`src/rtl/ccip_mmio_initiator.sv`:
```
// ccip_mmio_initiator
//
// Host-side CCI-P MMIO initiator. Accepts one 64-bit MMIO command at a time,
// drives it onto the AFU c0 MMIO request channel with a rolling 9-bit TID,
// then reports a single-cycle completion: write done, read data, read timeout
// or read response with the wrong TID.
//
// Ports
//   clk, rst          clock, asynchronous active-high reset
//   cmd_*             command in (valid/ready handshake, write flag, addr, wdata)
//   rsp_*             completion out (one-cycle valid, read data, status)
//   mmio_*  (out)     AFU c0 MMIO request: rd/wr valid, address, length, tid, data
//   mmio_rsp_* (in)   AFU c2 MMIO read response: valid, tid, data
//   err_stray         sticky flag: a read response arrived while not waiting
//
// All outputs are registered.
module ccip_mmio_initiator #(
    parameter int unsigned TIMEOUT = 256
) (
    input  logic        clk,
    input  logic        rst,
    input  logic        cmd_valid,
    output logic        cmd_ready,
    input  logic        cmd_write,
    input  logic [15:0] cmd_addr,
    input  logic [63:0] cmd_wdata,
    output logic        rsp_valid,
    output logic [63:0] rsp_rdata,
    output logic [1:0]  rsp_status,
    output logic        mmio_rd_valid,
    output logic        mmio_wr_valid,
    output logic [15:0] mmio_addr,
    output logic [1:0]  mmio_length,
    output logic [8:0]  mmio_tid,
    output logic [63:0] mmio_wdata,
    input  logic        mmio_rsp_valid,
    input  logic [8:0]  mmio_rsp_tid,
    input  logic [63:0] mmio_rsp_data,
    output logic        err_stray
);

    localparam logic [1:0]  StatusOk       = 2'b00;
    localparam logic [1:0]  StatusTimeout  = 2'b01;
    localparam logic [1:0]  StatusTidError = 2'b10;
    localparam logic [1:0]  Len8Bytes      = 2'b01;
    localparam logic [15:0] TmoLast        = 16'(TIMEOUT - 1);

    typedef enum logic [1:0] {
        StIdle,
        StIssue,
        StWait,
        StResp
    } state_e;

    state_e      state_q;
    logic [8:0]  tid_q;      // TID for the next transaction
    logic [15:0] tmo_q;      // cycles already spent in StWait
    logic        is_write_q;

    always_ff @(posedge clk or posedge rst) begin
        if (rst) begin
            state_q       <= StIdle;
            tid_q         <= 9'd0;
            tmo_q         <= 16'd0;
            is_write_q    <= 1'b0;
            cmd_ready     <= 1'b0;
            rsp_valid     <= 1'b0;
            rsp_rdata     <= 64'd0;
            rsp_status    <= StatusOk;
            mmio_rd_valid <= 1'b0;
            mmio_wr_valid <= 1'b0;
            mmio_addr     <= 16'd0;
            mmio_length   <= Len8Bytes;
            mmio_tid      <= 9'd0;
            mmio_wdata    <= 64'd0;
            err_stray     <= 1'b0;
        end else begin
            // Single-cycle strobes default low.
            mmio_rd_valid <= 1'b0;
            mmio_wr_valid <= 1'b0;
            rsp_valid     <= 1'b0;
            mmio_length   <= Len8Bytes;

            if (mmio_rsp_valid && (state_q != StWait)) begin
                err_stray <= 1'b1;
            end

            case (state_q)
                StIdle: begin
                    if (cmd_valid && cmd_ready) begin
                        cmd_ready     <= 1'b0;
                        is_write_q    <= cmd_write;
                        // 8-byte access: address is in 4-byte units, so bit 0 is cleared.
                        mmio_addr     <= cmd_addr & 16'hFFFE;
                        mmio_wdata    <= cmd_wdata;
                        mmio_tid      <= tid_q;
                        mmio_rd_valid <= ~cmd_write;
                        mmio_wr_valid <= cmd_write;
                        state_q       <= StIssue;
                    end else begin
                        // cmd_ready comes up one cycle after reset or RESP.
                        cmd_ready <= 1'b1;
                    end
                end

                StIssue: begin
                    tid_q <= tid_q + 9'd1;
                    if (is_write_q) begin
                        rsp_valid  <= 1'b1;
                        rsp_status <= StatusOk;
                        rsp_rdata  <= 64'd0;
                        state_q    <= StResp;
                    end else begin
                        tmo_q   <= 16'd0;
                        state_q <= StWait;
                    end
                end

                StWait: begin
                    tmo_q <= tmo_q + 16'd1;
                    // A response in the expiry cycle takes priority over the timeout.
                    if (mmio_rsp_valid) begin
                        rsp_valid <= 1'b1;
                        state_q   <= StResp;
                        if (mmio_rsp_tid == mmio_tid) begin
                            rsp_status <= StatusOk;
                            rsp_rdata  <= mmio_rsp_data;
                        end else begin
                            rsp_status <= StatusTidError;
                            rsp_rdata  <= 64'd0;
                        end
                    end else if (tmo_q == TmoLast) begin
                        rsp_valid  <= 1'b1;
                        rsp_status <= StatusTimeout;
                        rsp_rdata  <= 64'd0;
                        state_q    <= StResp;
                    end
                end

                StResp: begin
                    cmd_ready <= 1'b1;
                    state_q   <= StIdle;
                end

                default: begin
                    state_q <= StIdle;
                end
            endcase
        end
    end

endmodule
```
`config.mk`:
```
export PLATFORM = asap7
export DESIGN_NAME = ccip_mmio_initiator
export DESIGN_NICKNAME = d
export VERILOG_FILES = /design/src/rtl/ccip_mmio_initiator.sv
export SDC_FILE = /design/constraint.sdc
export NUM_CORES = 1
export LEC_CHECK = 0
export BUFFER_PORTS_ARGS = -buffer_cell BUFx2_ASAP7_75t_R
export CAP_MARGIN = 20
export CORE_MARGIN = 1.2
export CORE_UTILIZATION = 56
export CORNER = BC
export DETAILED_ROUTE_END_ITERATION = 10
export PLACE_DENSITY_LB_ADDON = 0.2
export SLEW_MARGIN = 0
export SYNTH_ARGS = -nofsm -noshare
export SYNTH_HDL_FRONTEND = slang
export SYNTH_SLANG_ARGS = --single-unit
```
`constraint.sdc`:
```
# times in ps, capacitances in fF
create_clock -name clk -period 784 [get_ports clk]
set_input_delay 235.2 -clock clk [delete_from_list [all_inputs] [get_ports clk]]
set_output_delay 235.2 -clock clk [all_outputs]
set_load 5 [all_outputs]
```
# After elaboration in Yosys (flattened, before gate mapping)
# Index checks and enable logic that the tools add are counted.
word_totals:
  output_inout_bits: 162
  register_bits: 187
  in_bits: 158
op_classes:
  n_mux: 27
  bitwise_logic: 1
  eq_ne: 10
  n_reduce_logical: 9
  addsub: 2
ops:
  columns: ["op", "n"]
  rows:
  - ["$mux 64", 4]
  - ["$pmux 64 s2", 1]
  - ["$pmux 16 s2", 1]
  - ["$add 16x1->16 const B", 1]
  - ["$eq 16x8->1 const B", 1]
  - ["$mux 16", 1]
  - ["$mux 2", 7]
  - ["$add 9x1->9 const B", 1]
  - ["$eq 9x9->1", 1]
  - ["$mux 1", 9]
  - ["$ne 2x2->1 const B", 4]
  - ["$pmux 2 s4", 1]
  - ["$reduce_and 2->1", 3]
  - ["$eq 2x2->1 const B", 2]
  - ["$pmux 1 s2", 2]
  - ["$pmux 2 s2", 1]
  - ["$reduce_bool 2->1", 2]
  - ["$ne 3x3->1 const B", 1]
  - ["$reduce_and 3->1", 1]
  - ["$eq 2x1->1 const B", 1]
  - ["$logic_and 1x1->1", 2]
  - ["$logic_not 2->1", 1]
  - ["$not 1->1", 1]

# Longest topological paths before layout
# Gate-level depths: netlist (run 1).
logic_depth:
  word_depth: 4
  ltp_mapped: 9
  mapped_depth_nobuf: 6

# Worst setup path before layout (run 1)
# OpenSTA, ideal clock, no wires.
synth_timing:
  path_kind: "input to register"
  start: "input mmio_rsp_tid[2]"
  end: "register rsp_rdata[10]"
  arrival_time_ps: 362.4
  required_ps: 769.3
  path_stages: 5
  setup_ps: 14.7
  setup_slack_ps: 406.9
  n_path_buf: 1
  path_cell_list: "XOR2x2 -> AND4x1 -> AND5x2 -> BUFx2 -> AO22x2"
synth_between:
  elab_chain_cells: 4
synth_rtl:
  columns: ["item", "line", "source"]
  rows:
  - ["start: declaration", "37", "input logic [8:0] mmio_rsp_tid,"]
  - ["$eq 9x9->1", "125", "if (mmio_rsp_tid == mmio_tid) begin"]
  - ["$mux 64", "125", null]
  - ["$mux 64", "122", "if (mmio_rsp_valid) begin"]
  - ["$pmux 64 s2", "88", "case (state_q)"]
  - ["end signal: assignment", "127", "rsp_rdata <= mmio_rsp_data;"]
  - ["end: declaration", "28", "output logic [63:0] rsp_rdata,"]
# Every way passes these cells.
# A chain may end at the register's enable or synchronous reset.

# Worst setup path after layout (run 1)
layout_timing:
  start: "input cmd_valid"
  end: "register mmio_wdata[3]"
layout_between:
  elab_chain_cells: 2
layout_rtl:
  columns: ["item", "line", "source"]
  rows:
  - ["start: declaration", "22", "input logic cmd_valid,"]
  - ["$logic_and 1x1->1", "90", "if (cmd_valid && cmd_ready) begin"]
  - ["$reduce_and 2->1 (no line)", null, null]
  - ["end signal: assignment", "95", "mmio_wdata <= cmd_wdata;"]
  - ["end: declaration", "35", "output logic [63:0] mmio_wdata,"]
# Every way passes these cells.

==> report_table.html, run 1 <==
<table>
<tr><th>Metric</th><th>Value</th></tr>
<tr><th colspan="2">Clock network</th></tr>
<tr><td>Number of CTS-inserted buffers</td><td>17</td></tr>
<tr><td>Clock insertion delay at the later pin of the skew report</td><td>63 ps</td></tr>
<tr><td>Root Buffer Master</td><td>BUFx4_ASAP7_75t_R</td></tr>
<tr><td>Clock net sink count</td><td>187</td></tr>
<tr><td>TritonCTS clock tree</td><td>built</td></tr>
<tr><td>Total number of H-tree levels</td><td>4</td></tr>
<tr><td>Post-CTS clock slew at the launch and capture registers of the worst setup and hold paths</td><td>14 ps</td></tr>
<tr><td>Buffers inserted during post-CTS setup optimization</td><td>0</td></tr>
<tr><td>Hold buffer count at cts</td><td>0</td></tr>
<tr><td>Number of buffers between clock root and the deepest sink</td><td>2</td></tr>
<tr><td>Post-cts repair resize count</td><td>0</td></tr>
<tr><th colspan="2">Placed design</th></tr>
<tr><td>Count of port buffers added during placement</td><td>315</td></tr>
<tr><td>HPWL Detailed</td><td>2.04 mm</td></tr>
<tr><td>Placer's final routability congestion estimate</td><td>~0.55</td></tr>
<tr><th colspan="2">Synthesis</th></tr>
<tr><td>Synth Register Bits</td><td>187</td></tr>
<tr><td>Fraction of registers with async set/reset</td><td>100%</td></tr>
<tr><td>Cell area after synthesis</td><td>120 µm²</td></tr>
<tr><td>Sequential fraction of the synthesis area</td><td>around three fifths</td></tr>
<tr><td>Syn avg cell area</td><td>around 0.16 µm²</td></tr>
<tr><td>Netlist cell types</td><td>35</td></tr>
<tr><td>Primary flip-flop cell chosen by synthesis mapping</td><td>DFFASRHQNx1_ASAP7_75t_R</td></tr>
<tr><td>Yosys warning count</td><td>1</td></tr>
<tr><td>Cells after Synth</td><td>751</td></tr>
<tr><th colspan="2">Die</th></tr>
<tr><td>I/O pin total</td><td>320</td></tr>
<tr><td>Initial cell density of the core</td><td>57.6%</td></tr>
<tr><td>Width of the die</td><td>approximately 17 µm</td></tr>
<tr><td>Die outline area</td><td>290 µm²</td></tr>
<tr><td>Area of the placeable core</td><td>208 µm²</td></tr>
<tr><td>Die boundary height</td><td>17.0 µm</td></tr>
<tr><td>Std-Cell Rows</td><td>53</td></tr>
<tr><th colspan="2">Timing</th></tr>
<tr><td>Finish-stage setup viols</td><td>0</td></tr>
<tr><td>Tightest slew margin relative to the limit</td><td>between 20 and 25%</td></tr>
<tr><td>Setup repair after global routing missed its margin</td><td>no</td></tr>
<tr><td>Period utilization</td><td>54.6%</td></tr>
<tr><td>Clk_skew</td><td>4.48 ps</td></tr>
<tr><td>Least-Margin Pin Slew</td><td>about 240 ps</td></tr>
<tr><td>Endpoints failing hold</td><td>0</td></tr>
<tr><td>Final slew viol count</td><td>0</td></tr>
<tr><td>Post-Route Setup TNS</td><td>0 ps</td></tr>
<tr><td>Timing-limited maximum frequency</td><td>about 2300 MHz</td></tr>
<tr><td>Clock period minus worst slack</td><td>approximately 430 ps</td></tr>
<tr><th colspan="2">Finish</th></tr>
<tr><td>Area used by sequential logic in the layout</td><td>70.9 µm²</td></tr>
<tr><td>Top library cells by usage in the layout, fill and taps aside</td><td>BUFx2_ASAP7_75t_R (315), TIEHIx1_ASAP7_75t_R (188), DFFASRHQNx1_ASAP7_75t_R (187)</td></tr>
<tr><td>Area grow syn2layout</td><td>31.2%</td></tr>
<tr><td>Fraction of layout instances using a drive strength above 1</td><td>47.2%</td></tr>
<tr><td># diodes</td><td>0</td></tr>
<tr><td>Total area of multi-input combinational cells</td><td>between 30 and 40 µm²</td></tr>
<tr><td>Leading cell type in the layout, fill and taps excluded</td><td>BUFx2_ASAP7_75t_R</td></tr>
<tr><td>Number of filler instances in the final layout</td><td>approximately 1100</td></tr>
<tr><td>Count of nets after finishing</td><td>between 1000 and 1500</td></tr>
<tr><th colspan="2">Critical path</th></tr>
<tr><td>Maximum fanout along the worst path</td><td>72</td></tr>
<tr><td>Nature of the critical path startpoint</td><td>input pin</td></tr>
<tr><td>Critical path class</td><td>input pin to flip-flop</td></tr>
<tr><td>CP Data Arrival Time</td><td>472 ps</td></tr>
<tr><td>Worst path required time</td><td>about 830 ps</td></tr>
<tr><td>Category of the worst setup path capture point</td><td>flip-flop</td></tr>
<tr><th colspan="2">Global route</th></tr>
<tr><td>Maximum number of pins on one net before global-route repair</td><td>93</td></tr>
<tr><td>Gr usage total</td><td>between 10 and 15%</td></tr>
<tr><td>Wire length of the first global-routing pass</td><td>4.11 mm</td></tr>
<tr><td>GRT Residual Overflow</td><td>0</td></tr>
<tr><td>Number of global-route vias before repair</td><td>7972</td></tr>
<tr><th colspan="2">Power and ir drop</th></tr>
<tr><td>IR Drop Worst-Case VDD</td><td>3.75 mV</td></tr>
<tr><td>Power density of the placed cells</td><td>9240 nW/µm²</td></tr>
<tr><td>Post-layout power</td><td>1.45 mW</td></tr>
<tr><td>Leakage power summed over all cells</td><td>75.9 nW</td></tr>
<tr><th colspan="2">Drt</th></tr>
<tr><td>Detailed Route WL</td><td>2.72 mm</td></tr>
<tr><td>Detail-routed net length per standard cell</td><td>2.00 µm</td></tr>
<tr><td>Drt first-iter violations</td><td>175</td></tr>
<tr><td>Post-route antenna net violation count</td><td>0</td></tr>
<tr><td>Ratio of routed vias to standard cells</td><td>6.39</td></tr>
<tr><td>DRC violations left</td><td>0</td></tr>
<tr><td>Detailed Routing Iterations Pass 1</td><td>4</td></tr>
<tr><td>Vias post-DR</td><td>8666</td></tr>
<tr><th colspan="2">Run</th></tr>
<tr><td>Max-Cap Viols</td><td>0</td></tr>
<tr><th colspan="2">Status</th></tr>
<tr><td>Status</td><td>complete, no violations</td></tr>
<tr><th colspan="2">Hold path</th></tr>
<tr><td>Class of the worst hold path</td><td>flip-flop to flip-flop</td></tr>
</table>
==> metrics by stage <==
step                      cells  instance area [µm²]  worst slack [ps]  util, %  hold WS (ps)
after global routing       1357                  157               352     75.5          41.1
after CTS                  1357                  157               370     75.5          40.1
after detailed placement   1325                  151               308     72.8          39.9
after floorplan             939                  128               196        -          38.2
final                      1357                  157               356     75.5          40.0
after global placement     1324                  151               309     72.7          39.6
==> routing by layer <==
metal	global-route usage [%]	wire [µm]	vias to the layer above
M1	-	-	3150
M2	24.6	862	4612
M3	19.8	1160	700
M4	5.71	441	204
M5	5.93	254	0
M6	0	0	0
M7	0	0	-
==> where the power goes <==
part           internal (mW)  switching [mW]  total [mW]
Clock                  0.152           0.146       0.298
Sequential             0.448          0.0504       0.498
Combinational          0.279           0.375       0.655
Total                  0.879           0.572        1.45
==> path summary, 6_finish.rpt <==
| kind | endpoint | cells after the start | startpoint | slack (ps) |
|---|---|---|---|---|
| max | mmio_wdata[3]$_DFFE_PP0P_ | 5 | cmd_valid | 356 |
| min in group asynchronous | mmio_wdata[1]$_DFFE_PP0P_ | 2 | rst | 179 |
| min reg2reg | cmd_ready$_DFFE_PP0P_ | 1 | cmd_ready$_DFFE_PP0P_ | 40 |
| min | cmd_ready$_DFFE_PP0P_ | 1 | cmd_ready$_DFFE_PP0P_ | 40 |
| max reg2reg | mmio_wdata[3]$_DFFE_PP0P_ | 4 | state_q[0]$_DFFE_PP0P_ | 479 |
| max in group asynchronous | state_q[0]$_DFFE_PP0P_ | 3 | rst | 465 |
==> cell type report <==
class,instances,area share (%)
multi-input cells,353,24.2
well taps,106,1.97
clock inverters,12,1.07
inverters,171,4.81
flip-flops and latches,187,45.2
tie cells,190,5.29
clock buffers,20,2.52
repair buffers,318,15.0
==> registers in the layout (all words and copies together) (netlist names) <==
register and flops:
mmio_wdata 64, rsp_rdata 64, tmo_q 16, mmio_addr 15, mmio_tid 9, tid_q 9, rsp_status 2, state_q 2
cmd_ready 1, err_stray 1, is_write_q 1, mmio_rd_valid 1, mmio_wr_valid 1, rsp_valid 1
==> synth_stat cells, types with 4 or more instances <==
cell | number | area share (%)
DFFASRHQNx1_ASAP7_75t_R | 187 | 59
INVx1_ASAP7_75t_R | 169 | 6.2
OA21x2_ASAP7_75t_R | 90 | 7.7
OR2x2_ASAP7_75t_R | 85 | 6.2
AO22x1_ASAP7_75t_R | 34 | 3.7
AO22x2_ASAP7_75t_R | 30 | 3.7
BUFx2_ASAP7_75t_R | 30 | 1.8
NAND2x1_ASAP7_75t_R | 17 | 1.2
AND3x1_ASAP7_75t_R | 15 | 1.1
XOR2x2_ASAP7_75t_R | 14 | 1.9
OR3x1_ASAP7_75t_R | 12 | 0.88
AO21x1_ASAP7_75t_R | 10 | 0.73
AND2x2_ASAP7_75t_R | 9 | 0.66
OAI21x1_ASAP7_75t_R | 8 | 0.78
BUFx6f_ASAP7_75t_R | 5 | 0.61
NOR2x1_ASAP7_75t_R | 4 | 0.29
OA211x2_ASAP7_75t_R | 4 | 0.39
==> worst max-delay path, stage by stage <==
cell	delay, ps
BUFx2_ASAP7_75t_R	10
AND3x1_ASAP7_75t_R	29
AND2x2_ASAP7_75t_R	88
BUFx3_ASAP7_75t_R	50
OA21x2_ASAP7_75t_R	24
==> kinds of logic (layout without fill, tap and decap cells) <==
kind of cell	count (synthesis)	after routing	synth area share, %
and+or+nand+nor	152	152	11.5
DFF	187	187	59.3
AOI/OAI and AO/OA	186	186	18.2
other	2	190	0.0731
buffers and inverters	209	521	8.95
xor gates and xnor gates	15	15	2.01
Note: power is estimated with default switching activity, not from simulation.
==> inputs of run 2 (changes only) <==
--- a/config.mk
+++ b/config.mk
@@ -8,7 +8,7 @@
 export BUFFER_PORTS_ARGS = -buffer_cell BUFx2_ASAP7_75t_R
 export CAP_MARGIN = 20
 export CORE_MARGIN = 1.2
-export CORE_UTILIZATION = 56
+export CORE_UTILIZATION = 47
 export CORNER = BC
 export DETAILED_ROUTE_END_ITERATION = 10
 export PLACE_DENSITY_LB_ADDON = 0.2
==> constraint.sdc (replaced) <==
# times in ps, capacitances in fF
create_clock -name clk -period 366 [get_ports clk]
set_input_delay 109.8 -clock clk [delete_from_list [all_inputs] [get_ports clk]]
set_output_delay 109.8 -clock clk [all_outputs]
set_load 5 [all_outputs]
==> report_table.html, run 2 (synthesis results as in run 1) <==
<table>
<tr><th>Metric</th><th>Value</th></tr>
<tr><th colspan="2">Status</th></tr>
<tr><td>Status</td><td>complete, no violations</td></tr>
<tr><th colspan="2">Timing</th></tr>
<tr><td>Least-Margin Pin Slew</td><td>between 100 and 150 ps</td></tr>
<tr><td>Post-Route Setup TNS</td><td>0 ps</td></tr>
<tr><td>Finish-stage setup viols</td><td>0</td></tr>
<tr><td>Clk_skew</td><td>4.57 ps</td></tr>
<tr><td>Timing-limited maximum frequency</td><td>3880 MHz</td></tr>
<tr><td>Clock period minus worst slack</td><td>258 ps</td></tr>
<tr><td>Endpoints failing hold</td><td>0</td></tr>
<tr><td>Period utilization</td><td>70.4%</td></tr>
<tr><td>Final slew viol count</td><td>0</td></tr>
<tr><td>Setup repair after global routing missed its margin</td><td>no</td></tr>
<tr><td>Hold slack</td><td>~40 ps</td></tr>
<tr><td>Tightest slew margin relative to the limit</td><td>55.2%</td></tr>
<tr><th colspan="2">Clock network</th></tr>
<tr><td>Post-CTS clock slew at the launch and capture registers of the worst setup and hold paths</td><td>14 ps</td></tr>
<tr><td>Clock insertion delay at the later pin of the skew report</td><td>~64 ps</td></tr>
<tr><td>Number of CTS-inserted buffers</td><td>17</td></tr>
<tr><td>Buffers inserted during post-CTS setup optimization</td><td>0</td></tr>
<tr><td>Clock net sink count</td><td>roughly 190</td></tr>
<tr><td>Hold buffer count at cts</td><td>0</td></tr>
<tr><td>Post-cts repair resize count</td><td>0</td></tr>
<tr><td>Number of buffers between clock root and the deepest sink</td><td>2</td></tr>
<tr><td>Root Buffer Master</td><td>BUFx4_ASAP7_75t_R</td></tr>
<tr><td>TritonCTS clock tree</td><td>built</td></tr>
<tr><td>Total number of H-tree levels</td><td>4</td></tr>
<tr><th colspan="2">Drt</th></tr>
<tr><td>Detailed Routing Iterations Pass 1</td><td>3</td></tr>
<tr><td>Drt first-iter violations</td><td>~270</td></tr>
<tr><td>DRC violations left</td><td>0</td></tr>
<tr><td>Detailed Route WL</td><td>2.72 mm</td></tr>
<tr><td>Detail-routed net length per standard cell</td><td>1.98 µm</td></tr>
<tr><td>Ratio of routed vias to standard cells</td><td>6.24</td></tr>
<tr><td>Post-route antenna net violation count</td><td>0</td></tr>
<tr><td>Vias post-DR</td><td>between 8000 and 9000</td></tr>
<tr><th colspan="2">Finish</th></tr>
<tr><td>Largest registers in the final layout</td><td>mmio_wdata (64), rsp_rdata (64), tmo_q (16)</td></tr>
<tr><td>Fraction of layout instances using a drive strength above 1</td><td>47.5%</td></tr>
<tr><td>Final cell count without fillers</td><td>1373</td></tr>
<tr><td>Area grow syn2layout</td><td>32.7%</td></tr>
<tr><td>Leading cell type in the layout, fill and taps excluded</td><td>BUFx2_ASAP7_75t_R</td></tr>
<tr><td>Top library cells by usage in the layout, fill and taps aside</td><td>BUFx2_ASAP7_75t_R (315), TIEHIx1_ASAP7_75t_R (188), DFFASRHQNx1_ASAP7_75t_R (187)</td></tr>
<tr><td>Fin util</td><td>63.8%</td></tr>
<tr><td>Count of nets after finishing</td><td>~1400</td></tr>
<tr><td># diodes</td><td>0</td></tr>
<tr><th colspan="2">Die</th></tr>
<tr><td>Std-Cell Rows</td><td>58</td></tr>
<tr><td>Die outline area</td><td>337 µm²</td></tr>
<tr><td>I/O pin total</td><td>320</td></tr>
<tr><td>Area of the placeable core</td><td>249 µm²</td></tr>
<tr><td>Width of the die</td><td>approximately 18 µm</td></tr>
<tr><td>Die boundary height</td><td>18.4 µm</td></tr>
<tr><td>Initial cell density of the core</td><td>48.1%</td></tr>
<tr><th colspan="2">Critical path</th></tr>
<tr><td>CP Data Arrival Time</td><td>approximately 150 ps</td></tr>
<tr><td>Maximum fanout along the worst path</td><td>3</td></tr>
<tr><td>Nature of the critical path startpoint</td><td>flip-flop</td></tr>
<tr><td>Critical path class</td><td>flip-flop to output port</td></tr>
<tr><td>Category of the worst setup path capture point</td><td>output port</td></tr>
<tr><td>Worst path required time</td><td>256 ps</td></tr>
<tr><th colspan="2">Power and ir drop</th></tr>
<tr><td>Power density of the placed cells</td><td>between 15000 and 20000 nW/µm²</td></tr>
<tr><td>Post-layout power</td><td>3.10 mW</td></tr>
<tr><td>Leakage power summed over all cells</td><td>76.7 nW</td></tr>
<tr><td>IR Drop Worst-Case VDD</td><td>6.36 mV</td></tr>
<tr><th colspan="2">Placed design</th></tr>
<tr><td>HPWL Detailed</td><td>around 2.1 mm</td></tr>
<tr><td>Placer's final routability congestion estimate</td><td>0.561</td></tr>
<tr><td>Count of port buffers added during placement</td><td>315</td></tr>
<tr><td>Cell Count Post-Placement</td><td>around 1300</td></tr>
<tr><th colspan="2">Global route</th></tr>
<tr><td>Number of global-route vias before repair</td><td>7960</td></tr>
<tr><td>Gr usage total</td><td>9.71%</td></tr>
<tr><td>Wire length of the first global-routing pass</td><td>4.21 mm</td></tr>
<tr><td>Maximum number of pins on one net before global-route repair</td><td>69</td></tr>
<tr><td>GRT Residual Overflow</td><td>0</td></tr>
<tr><th colspan="2">Hold path</th></tr>
<tr><td>Class of the worst hold path</td><td>flip-flop to flip-flop</td></tr>
<tr><th colspan="2">Run</th></tr>
<tr><td>Max-Cap Viols</td><td>0</td></tr>
</table>
## run 2: path summary, 6_finish.rpt
check	startpoint	slack [ps]	cells past startpoint	end
max	mmio_tid[1]$_DFFE_PP0P_	108	2	mmio_tid[1]
min in group asynchronous	rst	64	2	mmio_wdata[21]$_DFFE_PP0P_
max reg2reg	state_q[1]$_DFFE_PP0P_	109	6	rsp_rdata[0]$_DFFE_PP0P_
min reg2reg	cmd_ready$_DFFE_PP0P_	40	1	cmd_ready$_DFFE_PP0P_
max in group asynchronous	rst	208	3	tmo_q[9]$_DFFE_PP0P_
min	cmd_ready$_DFFE_PP0P_	40	1	cmd_ready$_DFFE_PP0P_
## run 2: final cells by class
type,count,area [µm²]
clock buffer,19,3.72
clock inverter,13,2.68
fill,1375,89.9
inverter,171,7.57
multi-input combinational,353,38.0
sequential,187,70.9
tap,116,3.38
tie,190,8.31
timing repair buffer,324,24.2
## run 2: stage by stage
stage	cell area, µm²	setup slack, ps
6_report	159	108
3_3_place_gp	152	83.5
4_1_cts	159	105
5_1_grt	159	101
3_5_place_dp	152	83.7
2_1_floorplan	128	84.5
## run 2: metal layers
layer | routed length [µm] | global-route usage, %
M2 | 959 | 22.0
M3 | 1170 | 17.0
M4 | 363 | 4.71
M5 | 227 | 4.92
M6 | 0 | 0
M7 | 0 | 0
## run 2: critical path: stages, from the launching register on
cell and delay (ps):
DFFASRHQNx1_ASAP7_75t_R 49, INVx1_ASAP7_75t_R 14, BUFx2_ASAP7_75t_R 22
## run 2: power breakdown
| group | leakage (nW) | switching [mW] | internal (mW) |
|---|---|---|---|
| Sequential | 20.9 | 0.106 | 0.959 |
| Clock | 4.75 | 0.327 | 0.314 |
| Combinational | 51.1 | 0.806 | 0.593 |
==> inputs of run 3 (changes only) <==
--- a/config.mk
+++ b/config.mk
@@ -8,7 +8,7 @@
 export BUFFER_PORTS_ARGS = -buffer_cell BUFx2_ASAP7_75t_R
 export CAP_MARGIN = 20
 export CORE_MARGIN = 1.2
-export CORE_UTILIZATION = 47
+export CORE_UTILIZATION = 52
 export CORNER = BC
 export DETAILED_ROUTE_END_ITERATION = 10
 export PLACE_DENSITY_LB_ADDON = 0.2
==> constraint.sdc (replaced) <==
# times in ps, capacitances in fF
create_clock -name clk -period 240 [get_ports clk]
set_input_delay 72 -clock clk [delete_from_list [all_inputs] [get_ports clk]]
set_output_delay 72 -clock clk [all_outputs]
set_load 5 [all_outputs]
==> report_table.html, run 3 (synthesis results as in run 1) <==
<table>
<tr><th>Metric</th><th>Value</th></tr>
<tr><th colspan="2">Timing</th></tr>
<tr><td>Period utilization</td><td>between 90% and 100%</td></tr>
<tr><td>Setup repair after global routing missed its margin</td><td>no</td></tr>
<tr><td>Endpoints failing hold</td><td>0</td></tr>
<tr><td>Post-Route Setup TNS</td><td>0 ps</td></tr>
<tr><td>Finish-stage setup viols</td><td>0</td></tr>
<tr><td>Clk_skew</td><td>6.08 ps</td></tr>
<tr><td>Timing-limited maximum frequency</td><td>about 4500 MHz</td></tr>
<tr><td>Least-Margin Pin Slew</td><td>around 81 ps</td></tr>
<tr><td>Tightest slew margin relative to the limit</td><td>between 70% and 80%</td></tr>
<tr><td>Clock period minus worst slack</td><td>222 ps</td></tr>
<tr><td>Final worst-path setup slack</td><td>roughly 18 ps</td></tr>
<tr><td>Final slew viol count</td><td>0</td></tr>
<tr><th colspan="2">Critical path</th></tr>
<tr><td>R2r setup slk</td><td>20 ps</td></tr>
<tr><td>Delay contributed by the slowest stage of the critical path</td><td>50 ps</td></tr>
<tr><td>Nature of the critical path startpoint</td><td>flip-flop</td></tr>
<tr><td>Critical path capture point</td><td>mmio_tid[1]</td></tr>
<tr><td>CP Data Arrival Time</td><td>150 ps</td></tr>
<tr><td>Reg2Reg Depth</td><td>6</td></tr>
<tr><td>Worst path required time</td><td>168 ps</td></tr>
<tr><td>Chain of cells forming the critical path</td><td>INVx1 &gt; BUFx2</td></tr>
<tr><td>Origin of the worst setup path</td><td>mmio_tid[1]$_DFFE_PP0P_</td></tr>
<tr><td>Maximum fanout along the worst path</td><td>3</td></tr>
<tr><td>Library cell contributing the largest single delay on the critical path</td><td>DFFASRHQNx1_ASAP7_75t_R</td></tr>
<tr><td>Reg-to-Reg End</td><td>rsp_rdata[40]$_DFFE_PP0P_</td></tr>
<tr><td>Reg-to-reg startpoint</td><td>tmo_q[2]$_DFFE_PP0P_</td></tr>
<tr><td>Critical path class</td><td>flip-flop to output port</td></tr>
<tr><td>Category of the worst setup path capture point</td><td>output port</td></tr>
<tr><th colspan="2">Drt</th></tr>
<tr><td>Detailed Route WL</td><td>2.83 mm</td></tr>
<tr><td>Drt first-iter violations</td><td>169</td></tr>
<tr><td>DRC violations left</td><td>0</td></tr>
<tr><td>Vias post-DR</td><td>between 8000 and 9000</td></tr>
<tr><td>Detail-routed net length per standard cell</td><td>2.04 µm</td></tr>
<tr><td>Wire length the detailed router placed on M2</td><td>roughly 890 µm</td></tr>
<tr><td>Post-route antenna net violation count</td><td>0</td></tr>
<tr><td>M4 routed WL</td><td>453 µm</td></tr>
<tr><td>M3 routed wirelength</td><td>about 1.3 mm</td></tr>
<tr><td>Ratio of routed vias to standard cells</td><td>6.38</td></tr>
<tr><td>Detailed Routing Iterations Pass 1</td><td>4</td></tr>
<tr><th colspan="2">Finish</th></tr>
<tr><td>Final Instance Area</td><td>161 µm²</td></tr>
<tr><td>Fraction of layout instances using a drive strength above 1</td><td>48.3%</td></tr>
<tr><td>Leading cell type in the layout, fill and taps excluded</td><td>BUFx2_ASAP7_75t_R</td></tr>
<tr><td>Area grow syn2layout</td><td>34.2%</td></tr>
<tr><td>Fin util</td><td>between 70% and 80%</td></tr>
<tr><td># diodes</td><td>0</td></tr>
<tr><td>Count of nets after finishing</td><td>roughly 1400</td></tr>
<tr><td>Top library cells by usage in the layout, fill and taps aside</td><td>BUFx2_ASAP7_75t_R (316), TIEHIx1_ASAP7_75t_R (188), DFFASRHQNx1_ASAP7_75t_R (187)</td></tr>
<tr><td>Number of filler instances in the final layout</td><td>1157</td></tr>
<tr><td>Largest registers in the final layout</td><td>mmio_wdata (64), rsp_rdata (64), tmo_q (16)</td></tr>
<tr><th colspan="2">Placed design</th></tr>
<tr><td>HPWL Detailed</td><td>2.21 mm</td></tr>
<tr><td>Post-detailed-placement cell area</td><td>~150 µm²</td></tr>
<tr><td>Pre-CTS WS</td><td>~7.3 ps</td></tr>
<tr><td>Count of port buffers added during placement</td><td>about 320</td></tr>
<tr><td>Placer's final routability congestion estimate</td><td>roughly 0.56</td></tr>
<tr><th colspan="2">Die</th></tr>
<tr><td>Die boundary height</td><td>about 18 µm</td></tr>
<tr><td>Area of the placeable core</td><td>225 µm²</td></tr>
<tr><td>Die outline area</td><td>309 µm²</td></tr>
<tr><td>I/O pin total</td><td>320</td></tr>
<tr><td>Width of the die</td><td>roughly 18 µm</td></tr>
<tr><td>Initial cell density of the core</td><td>53.3%</td></tr>
<tr><td>Std-Cell Rows</td><td>55</td></tr>
<tr><th colspan="2">Run</th></tr>
<tr><td>Max-Cap Viols</td><td>0</td></tr>
<tr><th colspan="2">Clock network</th></tr>
<tr><td>Root Buffer Master</td><td>BUFx4_ASAP7_75t_R</td></tr>
<tr><td>Clock net sink count</td><td>between 150 and 200</td></tr>
<tr><td>Post-cts repair resize count</td><td>0</td></tr>
<tr><td>Number of CTS-inserted buffers</td><td>17</td></tr>
<tr><td>Post-CTS clock slew at the launch and capture registers of the worst setup and hold paths</td><td>15 ps</td></tr>
<tr><td>Number of buffers between clock root and the deepest sink</td><td>2</td></tr>
<tr><td>TritonCTS clock tree</td><td>built</td></tr>
<tr><td>Buffers inserted during post-CTS setup optimization</td><td>0</td></tr>
<tr><td>Total number of H-tree levels</td><td>4</td></tr>
<tr><td>Hold buffer count at cts</td><td>0</td></tr>
<tr><td>Clock insertion delay at the later pin of the skew report</td><td>65 ps</td></tr>
<tr><th colspan="2">Global route</th></tr>
<tr><td>Number of global-route vias before repair</td><td>8288</td></tr>
<tr><td>Wire length of the first global-routing pass</td><td>4.31 mm</td></tr>
<tr><td>GRT Residual Overflow</td><td>0</td></tr>
<tr><td>Gr usage total</td><td>around 11%</td></tr>
<tr><td>Maximum number of pins on one net before global-route repair</td><td>48</td></tr>
<tr><th colspan="2">Power and ir drop</th></tr>
<tr><td>Leakage power summed over all cells</td><td>78.6 nW</td></tr>
<tr><td>Post-layout power</td><td>~4.8 mW</td></tr>
<tr><td>Power density of the placed cells</td><td>29800 nW/µm²</td></tr>
<tr><td>IR Drop Worst-Case VDD</td><td>10.3 mV</td></tr>
<tr><th colspan="2">Status</th></tr>
<tr><td>Status</td><td>complete, no violations</td></tr>
<tr><th colspan="2">Hold path</th></tr>
<tr><td>Class of the worst hold path</td><td>input pin to flip-flop</td></tr>
</table>
run 3: cell count changes in the layout (fill, tap and decap cells not counted), sizes merged:
| cell | delta |
|---|---|
| INV | -2 |
| CKINVDC | +1 |
| BUF | +20 |
run 3: stage by stage:
stage / hold slack (ps) / cells
finish: 16.5 / 1386
global route: 13.1 / 1386
CTS: 15.8 / 1386
detailed placement: 41.0 / 1354
global placement: 39.6 / 1354
floorplan: 38.2 / 939
run 3: critical path: cells and delay by family (launching register included):
family	cells	cell delay (ps)
buf+inv	2	36
flops	1	50
run 3: worst min-delay path by stage:
| stage | start | to | slack (ps) | cells after the start |
|---|---|---|---|---|
| floorplan | cmd_ready$_DFFE_PP0P_ | cmd_ready$_DFFE_PP0P_ | 38 | 1 |
| global placement | cmd_ready$_DFFE_PP0P_ | cmd_ready$_DFFE_PP0P_ | 40 | 1 |
| detailed placement | cmd_ready$_DFFE_PP0P_ | cmd_ready$_DFFE_PP0P_ | 41 | 1 |
| CTS | cmd_write | mmio_rd_valid$_DFF_PP0_ | 16 | 2 |
| global route | mmio_rsp_data[25] | rsp_rdata[25]$_DFFE_PP0P_ | 13 | 2 |
| finish | cmd_write | mmio_rd_valid$_DFF_PP0_ | 17 | 2 |
run 3: power by group:
part / switching [mW] / internal, mW
registers: 0.160 / 1.46
clock network: 0.499 / 0.493
logic: 1.25 / 0.929
total: 1.91 / 2.88
run 3: cell type report:
| type | instances | area [µm²] | share of cell area [%] |
|---|---|---|---|
| Clock inverter | 12 | 2.90 | 1.81 |
| Inverter | 171 | 7.57 | 4.71 |
| Timing Repair Buffer | 343 | 25.8 | 16.1 |
| Multi-Input combinational cell | 353 | 38.0 | 23.7 |
| Tie cell | 190 | 8.31 | 5.18 |
| Clock buffer | 20 | 3.85 | 2.40 |
| Tap cell | 110 | 3.21 | 2.00 |
| Sequential cell | 187 | 70.9 | 44.2 |
run 3: per-layer routing:
layer / vias up / share of wire, % / GRT usage, %
M2: 4691 / 31 / 24.0
M7: - / 0 / 0
M6: 0 / 0 / 0
M3: 755 / 45 / 20.7
M5: 0 / 7.6 / 5.13
M1: 3200 / - / -
M4: 199 / 16 / 5.30
